$ cat src/rtl/arm_mac_seq_pkg.sv
`default_nettype none
// ============================================================================
// Module   : arm_mac_seq_pkg
// Brief    : Shared mode-bit positions and state encodings for the MAC unit.
// Revision : 1.0
// ============================================================================
package arm_mac_seq_pkg;

   // mode = {long, signed, accumulate}; decode builds it from instruction bits 23:21
   localparam int unsigned c_MAC_LONG   = 2;
   localparam int unsigned c_MAC_SIGNED = 1;
   localparam int unsigned c_MAC_ACC    = 0;

   typedef enum logic [1:0] {
      ST_IDLE = 2'd0,
      ST_RUN  = 2'd1,
      ST_FIN  = 2'd2
   } mac_state_t;

endpackage
`default_nettype wire

$ cat src/rtl/arm_mac_seq_if.sv
`default_nettype none
// ============================================================================
// Module   : arm_mac_seq_if
// Brief    : Start/busy/done request and result bundle between decode and MAC.
// Revision : 1.0
// ============================================================================
interface arm_mac_seq_if #(
   parameter int WIDTH = 32
);
   logic             start;
   logic [2:0]       mode;
   logic [WIDTH-1:0] op_a;
   logic [WIDTH-1:0] op_b;
   logic [WIDTH-1:0] acc_lo;
   logic [WIDTH-1:0] acc_hi;
   logic             busy;
   logic             done;
   logic [WIDTH-1:0] result_lo;
   logic [WIDTH-1:0] result_hi;
   logic             flag_n;
   logic             flag_z;

   modport master (
      output start, mode, op_a, op_b, acc_lo, acc_hi,
      input  busy, done, result_lo, result_hi, flag_n, flag_z
   );

   modport slave (
      input  start, mode, op_a, op_b, acc_lo, acc_hi,
      output busy, done, result_lo, result_hi, flag_n, flag_z
   );
endinterface
`default_nettype wire

$ cat src/rtl/arm_mac_seq_step.sv
`default_nettype none
// ============================================================================
// Module   : arm_mac_seq_step
// Brief    : One iteration: STEP x WIDTH partial product, shifted into the
//            2*WIDTH running product.
// Revision : 1.0
// ============================================================================
module arm_mac_seq_step #(
   parameter int WIDTH = 32,
   parameter int STEP  = 8,
   parameter int SH_W  = $clog2(2*WIDTH)
) (
   input  wire logic [2*WIDTH-1:0] i_prod,
   input  wire logic [WIDTH-1:0]   i_mcand,
   input  wire logic [STEP-1:0]    i_digit,
   input  wire logic [SH_W-1:0]    i_shift,
   output      logic [2*WIDTH-1:0] o_prod
);

   logic [WIDTH+STEP-1:0] w_pp;
   logic [2*WIDTH-1:0]    w_pp_ext;

   assign w_pp     = (WIDTH+STEP)'(i_mcand) * (WIDTH+STEP)'(i_digit);
   assign w_pp_ext = (2*WIDTH)'(w_pp) << i_shift;
   assign o_prod   = i_prod + w_pp_ext;

endmodule
`default_nettype wire

$ cat src/rtl/arm_mac_seq.sv
`default_nettype none
// ============================================================================
// Module   : arm_mac_seq
// Brief    : Iterative MUL/MLA/UMULL/UMLAL/SMULL/SMLAL unit retiring STEP
//            multiplier bits per cycle with early termination.
// Revision : 1.0
// ============================================================================
module arm_mac_seq
   import arm_mac_seq_pkg::*;
#(
   parameter int WIDTH = 32,
   parameter int STEP  = 8
) (
   input wire logic     clk,
   input wire logic     rst_n,
   arm_mac_seq_if.slave io_mac
);

   localparam int NCHUNK = WIDTH / STEP;
   localparam int CNT_W  = $clog2(NCHUNK + 1);
   localparam int SH_W   = $clog2(2*WIDTH);

   mac_state_t r_state, w_state_nxt;
   logic       w_latch, w_run, w_fin;

   logic [WIDTH-1:0]   r_mcand, r_mplier;
   logic [2*WIDTH-1:0] r_prod, r_acc;
   logic [CNT_W-1:0]   r_count;
   logic               r_neg, r_long;
   logic               r_done, r_flag_n, r_flag_z;
   logic [WIDTH-1:0]   r_res_lo, r_res_hi;

   logic               w_sgn;
   logic [WIDTH-1:0]   w_a_mag, w_b_mag, w_mplier_nxt;
   logic [CNT_W-1:0]   w_count_nxt;
   logic [SH_W-1:0]    w_shift;
   logic               w_last;
   logic [2*WIDTH-1:0] w_prod_step, w_prod_fix, w_sum;

   always_ff @(posedge clk or negedge rst_n) begin
      if (!rst_n) r_state <= ST_IDLE;
      else        r_state <= w_state_nxt;
   end

   always_comb begin
      w_state_nxt = r_state;
      w_latch     = 1'b0;
      w_run       = 1'b0;
      w_fin       = 1'b0;
      case (r_state)
         ST_IDLE: begin
            if (io_mac.start) begin
               w_latch     = 1'b1;
               w_state_nxt = ST_RUN;
            end
         end
         ST_RUN: begin
            w_run = 1'b1;
            if (w_last) w_state_nxt = ST_FIN;
         end
         ST_FIN: begin
            w_fin       = 1'b1;
            w_state_nxt = ST_IDLE;
         end
         default: w_state_nxt = ST_IDLE;
      endcase
   end

   // Signed long ops iterate on magnitudes; the product sign is restored in FIN
   assign w_sgn   = io_mac.mode[c_MAC_LONG] & io_mac.mode[c_MAC_SIGNED];
   assign w_a_mag = (w_sgn && io_mac.op_a[WIDTH-1]) ? -io_mac.op_a : io_mac.op_a;
   assign w_b_mag = (w_sgn && io_mac.op_b[WIDTH-1]) ? -io_mac.op_b : io_mac.op_b;

   assign w_mplier_nxt = r_mplier >> STEP;
   assign w_count_nxt  = r_count + CNT_W'(1);
   assign w_shift      = SH_W'(r_count) * SH_W'(STEP);
   assign w_last       = (w_count_nxt == CNT_W'(NCHUNK)) || (w_mplier_nxt == '0);

   arm_mac_seq_step #(
      .WIDTH (WIDTH),
      .STEP  (STEP),
      .SH_W  (SH_W)
   ) u_step (
      .i_prod  (r_prod),
      .i_mcand (r_mcand),
      .i_digit (r_mplier[STEP-1:0]),
      .i_shift (w_shift),
      .o_prod  (w_prod_step)
   );

   // Short ops keep acc high half zero, so the low half of w_sum is mod 2^WIDTH
   assign w_prod_fix = r_neg ? -r_prod : r_prod;
   assign w_sum      = w_prod_fix + r_acc;

   always_ff @(posedge clk or negedge rst_n) begin
      if (!rst_n) begin
         r_mcand  <= '0;
         r_mplier <= '0;
         r_prod   <= '0;
         r_acc    <= '0;
         r_count  <= '0;
         r_neg    <= 1'b0;
         r_long   <= 1'b0;
         r_done   <= 1'b0;
         r_res_lo <= '0;
         r_res_hi <= '0;
         r_flag_n <= 1'b0;
         r_flag_z <= 1'b0;
      end else begin
         r_done <= w_fin;
         if (w_latch) begin
            r_mcand  <= w_a_mag;
            r_mplier <= w_b_mag;
            r_prod   <= '0;
            r_count  <= '0;
            r_neg    <= w_sgn & (io_mac.op_a[WIDTH-1] ^ io_mac.op_b[WIDTH-1]);
            r_long   <= io_mac.mode[c_MAC_LONG];
            if (!io_mac.mode[c_MAC_ACC])
               r_acc <= '0;
            else if (io_mac.mode[c_MAC_LONG])
               r_acc <= {io_mac.acc_hi, io_mac.acc_lo};
            else
               r_acc <= {{WIDTH{1'b0}}, io_mac.acc_lo};
         end
         if (w_run) begin
            r_prod   <= w_prod_step;
            r_mplier <= w_mplier_nxt;
            r_count  <= w_count_nxt;
         end
         if (w_fin) begin
            r_res_lo <= w_sum[WIDTH-1:0];
            r_res_hi <= r_long ? w_sum[2*WIDTH-1:WIDTH] : '0;
            r_flag_n <= r_long ? w_sum[2*WIDTH-1] : w_sum[WIDTH-1];
            r_flag_z <= r_long ? (w_sum == '0) : (w_sum[WIDTH-1:0] == '0);
         end
      end
   end

   assign io_mac.busy      = (r_state != ST_IDLE);
   assign io_mac.done      = r_done;
   assign io_mac.result_lo = r_res_lo;
   assign io_mac.result_hi = r_res_hi;
   assign io_mac.flag_n    = r_flag_n;
   assign io_mac.flag_z    = r_flag_z;

endmodule
`default_nettype wire

$ cat src/flat_wrapper.sv
// flat-port wrapper written by rule: the top's interface ports become plain ports
module arm_mac_seq_flat import arm_mac_seq_pkg::*;
#(
   parameter int WIDTH = 32,
   parameter int STEP  = 8
)
  (clk, rst_n, io_mac_start, io_mac_mode, io_mac_op_a, io_mac_op_b, io_mac_acc_lo, io_mac_acc_hi, io_mac_busy, io_mac_done, io_mac_result_lo, io_mac_result_hi, io_mac_flag_n, io_mac_flag_z);
  arm_mac_seq_if #(.WIDTH(WIDTH)) io_mac_i ();
  input wire logic clk;
  input wire logic rst_n;
  input wire logic [$bits(io_mac_i.start)-1:0] io_mac_start;
  input wire logic [$bits(io_mac_i.mode)-1:0] io_mac_mode;
  input wire logic [$bits(io_mac_i.op_a)-1:0] io_mac_op_a;
  input wire logic [$bits(io_mac_i.op_b)-1:0] io_mac_op_b;
  input wire logic [$bits(io_mac_i.acc_lo)-1:0] io_mac_acc_lo;
  input wire logic [$bits(io_mac_i.acc_hi)-1:0] io_mac_acc_hi;
  output wire logic [$bits(io_mac_i.busy)-1:0] io_mac_busy;
  output wire logic [$bits(io_mac_i.done)-1:0] io_mac_done;
  output wire logic [$bits(io_mac_i.result_lo)-1:0] io_mac_result_lo;
  output wire logic [$bits(io_mac_i.result_hi)-1:0] io_mac_result_hi;
  output wire logic [$bits(io_mac_i.flag_n)-1:0] io_mac_flag_n;
  output wire logic [$bits(io_mac_i.flag_z)-1:0] io_mac_flag_z;
  assign io_mac_i.start = io_mac_start;
  assign io_mac_i.mode = io_mac_mode;
  assign io_mac_i.op_a = io_mac_op_a;
  assign io_mac_i.op_b = io_mac_op_b;
  assign io_mac_i.acc_lo = io_mac_acc_lo;
  assign io_mac_i.acc_hi = io_mac_acc_hi;
  assign io_mac_busy = io_mac_i.busy;
  assign io_mac_done = io_mac_i.done;
  assign io_mac_result_lo = io_mac_i.result_lo;
  assign io_mac_result_hi = io_mac_i.result_hi;
  assign io_mac_flag_n = io_mac_i.flag_n;
  assign io_mac_flag_z = io_mac_i.flag_z;
  arm_mac_seq #(.WIDTH(WIDTH), .STEP(STEP)) u_core (.clk(clk), .rst_n(rst_n), .io_mac(io_mac_i));
endmodule
$ cat config.mk
export PLATFORM = asap7
export DESIGN_NAME = arm_mac_seq_flat
export DESIGN_NICKNAME = d
export VERILOG_FILES = /design/src/rtl/arm_mac_seq_pkg.sv /design/src/rtl/arm_mac_seq_if.sv /design/src/rtl/arm_mac_seq_step.sv /design/src/rtl/arm_mac_seq.sv /design/src/flat_wrapper.sv
export SDC_FILE = /design/constraint.sdc
export NUM_CORES = 2
export LEC_CHECK = 0
export ABC_CLOCK_PERIOD_IN_PS = 1080
export BUFFER_PORTS_ARGS = -buffer_cell BUFx4_ASAP7_75t_R
export CORE_MARGIN = 1.2
export CORE_UTILIZATION = 30
export CORNER = BC
export DETAILED_ROUTE_END_ITERATION = 12
export PLACE_DENSITY = 0.48
export SETUP_SLACK_MARGIN = 50.0
export SYNTH_ARGS = -nofsm -noshare
export SYNTH_HDL_FRONTEND = slang
export SYNTH_SLANG_ARGS = --single-unit
$ cat constraint.sdc
# times in ps, capacitances in fF
create_clock -name clk -period 1080 [get_ports clk]
set_clock_uncertainty 15 [all_clocks]
set_input_delay 162 -clock clk [delete_from_list [all_inputs] [get_ports clk]]
set_output_delay 162 -clock clk [all_outputs]
set_load 0.5 [all_outputs]
==> flow_metrics.env <==
export IMPL_drt_iter0_markers=952
export IMPL_vias_per_cell=7.847
export IMPL_dieArea_um2=1964
export IMPL_cts_tree="done"
export IMPL_grt_pass1_vias=34598
export IMPL_cp_max_fo=12
export IMPL_cp_required_ps=1121
export IMPL_multi_input_comb_area_um2=383.0
export IMPL_die_y_um=44.31
export IMPL_post_drt_wl_per_cell_um=2.800
export IMPL_critPathBufInv=3
export IMPL_synthArstFlopShare=1.000
export IMPL_postCtsHoldBufs=0
export IMPL_clock_fmax_ghz=1.074
export IMPL_startpoint="u_core.r_mplier[6]$_DFFE_PN0P_"
export IMPL_relSlewSlack=0.006242
export IMPL_final_cell_mix="INVx1, AO21x1, NOR2x1"
export IMPL_hold_viol_final=0
export IMPL_portBuffers=201
export IMPL_cts_setup_buffers=0
export IMPL_routed_wl_m3_mm=6.410
export IMPL_wl_mm=13.98
export IMPL_critPathKind="reg2reg"
export IMPL_path_depth=27
export IMPL_antenna_diode_count=0
export IMPL_root_buffer="BUFx8"
export IMPL_synth_cells=4335
export IMPL_drc=0
export IMPL_min_period_over_period=0.8620
export IMPL_layout_setup_ws_ps=149.0
export IMPL_ys_warn_count=1
export IMPL_grt_pass1_wl_mm=20.71
export IMPL_whs_ps=24.01
export IMPL_reg2reg_slack_ps=149
export IMPL_worstPathArrival_ps=972
export IMPL_rr_worst_depth=27
export IMPL_place_gp_congestion=0.5941
export IMPL_wl_m4_um=830
export IMPL_num_vias=39189
export IMPL_ctsLongestPathBuffers=3
export IMPL_finalSetupViolations=0
export IMPL_r2r_end="u_core.r_prod[59]$_DFFE_PN0P_"
export IMPL_synth_top_flop_cell="DFFASRHQNx1"
export IMPL_cts_buffers=20
export IMPL_htreeDepth=1
export IMPL_max_cap_viol_count=0
export IMPL_fin_setup_tns_ps=0
export IMPL_slowest_delay_ps=106
export IMPL_cts_num_sinks=266
export IMPL_hold_path_class="reg2reg"
export IMPL_die_w_um=44.31
export IMPL_outcome="finished clean"
export IMPL_slew_violations=0
export IMPL_dp_worst_setup_slack_ps=161.3
export IMPL_clk_pin_slew_worst_paths_ps=13
export IMPL_avgSynthCellArea_um2=0.1216
export IMPL_ioPinCount=202
export IMPL_ys_seq_area_frac=0.1913
export IMPL_cp_end_kind="register"
export IMPL_insertion_delay_ps=78
export IMPL_hold_path_depth=1
export IMPL_seqCellArea_um2=100.8
export IMPL_final_common_cell="INVx1"
export IMPL_crit_path_frequent_cell="FAx1"
export IMPL_critPathLaunchType="register"
export IMPL_synth_seq_cells=266
export IMPL_coreArea_um2=1740
export IMPL_final_nets=4911
export IMPL_rsz0062_at_grt="no"
export IMPL_worstMarginPinSlew_ps=318.0
export IMPL_critPathSlowestCell="FAx1"
export IMPL_crit_family="compound AO/OA/AOI/OAI gates"
export IMPL_postRouteAntennaNets=0
export IMPL_grt_max_degree=101
export IMPL_drive_gt1_frac=0.3383
export IMPL_grt_usage=0.08289
export IMPL_crit_path_end="u_core.r_prod[59]$_DFFE_PN0P_"
export IMPL_reg2reg_from="u_core.r_mplier[6]$_DFFE_PN0P_"
export IMPL_ys_types=51
export IMPL_cts_resized=0
export IMPL_syn_area_um2=527.0
export IMPL_synthToLayoutAreaGrowth_pct=6.661
export IMPL_fillers=8479
export IMPL_grt_overflow_total=0
export IMPL_start_util=0.3029
export IMPL_place_hpwl_mm=11.13
export IMPL_rows=154
export IMPL_layout_min_cycle_time_ps=931.0
export IMPL_drtPass1Iterations=4
export IMPL_wl_m2_mm=6.450
-- logic make-up after synthesis --
kind of cell               synth area share
and+or+nand+nor                      0.2507
AOI/OAI and AO/OA                    0.2467
adders and majority gates           0.09951
buffers and inverters               0.08208
xor gates and xnor gates             0.1296
other                            0.00008299
DFF                                  0.1913
-- synthesized netlist by cell type, types with 3 or more instances --
| library cell | instances | area share |
|---|---|---|
| BUFx4f | 3 | 0.00066 |
| BUFx6f | 11 | 0.0030 |
| AO21x2 | 7 | 0.0014 |
| OR3x1 | 127 | 0.021 |
| OAI21x1 | 123 | 0.027 |
| AO211x2 | 18 | 0.0080 |
| OAI22x1 | 56 | 0.015 |
| AOI22x1 | 11 | 0.0030 |
| AND3x1 | 214 | 0.036 |
| AO222x2 | 4 | 0.0013 |
| AOI21x1 | 54 | 0.012 |
| AOI211x1 | 17 | 0.0056 |
| OR4x1 | 51 | 0.0099 |
| XNOR2x2 | 293 | 0.089 |
| AO22x1 | 35 | 0.0087 |
| BUFx3 | 13 | 0.0022 |
| AO221x1 | 28 | 0.0077 |
| AND5x1 | 22 | 0.0049 |
| XOR2x2 | 124 | 0.038 |
| NAND3x1 | 23 | 0.0070 |
| NOR3x1 | 17 | 0.0052 |
| DFFASRHQNx1 | 266 | 0.19 |
| OA222x2 | 5 | 0.0017 |
| OR2x2 | 168 | 0.028 |
| AO21x1 | 377 | 0.063 |
| OR5x1 | 10 | 0.0022 |
| OA22x2 | 17 | 0.0047 |
| AND2x2 | 207 | 0.034 |
| NOR2x1 | 342 | 0.057 |
| OA21x2 | 209 | 0.040 |
| AOI221x1 | 5 | 0.0019 |
| XNOR2x1 | 8 | 0.0027 |
| NAND2x1 | 215 | 0.036 |
| AO31x2 | 31 | 0.014 |
| OA211x2 | 56 | 0.012 |
| AND4x1 | 41 | 0.0079 |
| INVx1 | 530 | 0.044 |
| BUFx2 | 228 | 0.032 |
| AO32x1 | 31 | 0.0069 |
| FAx1 | 183 | 0.071 |
| OA33x2 | 4 | 0.0011 |
| MAJx2 | 115 | 0.029 |
| OA31x2 | 25 | 0.010 |
-- layout make-up --
cell class	instances	share of cell area
Inverter	530	0.04124
Timing Repair Buffer	229	0.04129
Sequential cell	266	0.1794
Clock buffer	24	0.01133
Tap cell	386	0.02002
Tie cell	266	0.02070
Multi-Input combinational cell	3281	0.6813
Clock inverter	12	0.004694
-- metal layers --
| layer | vias up | share of wire | global-route usage |
|---|---|---|---|
| M2 | 22940 | 0.46 | 0.2236 |
| M5 | 2 | 0.021 | 0.01111 |
| M4 | 163 | 0.059 | 0.01145 |
| M7 | - | 0 | 0 |
| M3 | 1636 | 0.46 | 0.1577 |
| M6 | 0 | 0 | 0 |
| M1 | 14448 | - | - |
-- registers in the layout, summed over array words and instances (netlist names), 2 cells and up --
| name | cells |
|---|---|
| u_core.io_mac.result_hi | 32 |
| u_core.r_prod | 64 |
| u_core.r_mcand | 32 |
| u_core.r_state | 2 |
| u_core.r_count | 3 |
| u_core.r_mplier | 32 |
| u_core.io_mac.result_lo | 32 |
| u_core.r_acc | 64 |
-- worst min-delay path by stage --
stage          slack (ps)                                 endpoint                               startpoint
3_3_place_gp           24  u_core.io_mac.result_hi[11]$_DFFE_PN0P_  u_core.io_mac.result_hi[11]$_DFFE_PN0P_
3_5_place_dp           24   u_core.io_mac.result_hi[9]$_DFFE_PN0P_   u_core.io_mac.result_hi[9]$_DFFE_PN0P_
2_1_floorplan          22   u_core.io_mac.result_hi[7]$_DFFE_PN0P_   u_core.io_mac.result_hi[7]$_DFFE_PN0P_
6_report               24  u_core.io_mac.result_hi[11]$_DFFE_PN0P_  u_core.io_mac.result_hi[11]$_DFFE_PN0P_
5_1_grt                25  u_core.io_mac.result_hi[11]$_DFFE_PN0P_  u_core.io_mac.result_hi[11]$_DFFE_PN0P_
4_1_cts                24   u_core.io_mac.result_hi[9]$_DFFE_PN0P_   u_core.io_mac.result_hi[9]$_DFFE_PN0P_
-- metrics by stage --
stage	util	instances	area [um2]
global placement	0.3179	4958	553.1
floorplan	-	4600	538.6
finish	0.3231	4994	562.1
global route	0.3231	4994	562.1
CTS	0.3231	4994	562.1
detailed placement	0.3179	4958	553.1
Power is left out: the tool's default activity adds up to more than one toggle a clock period on the data nets, which glitch-free logic cannot reach.
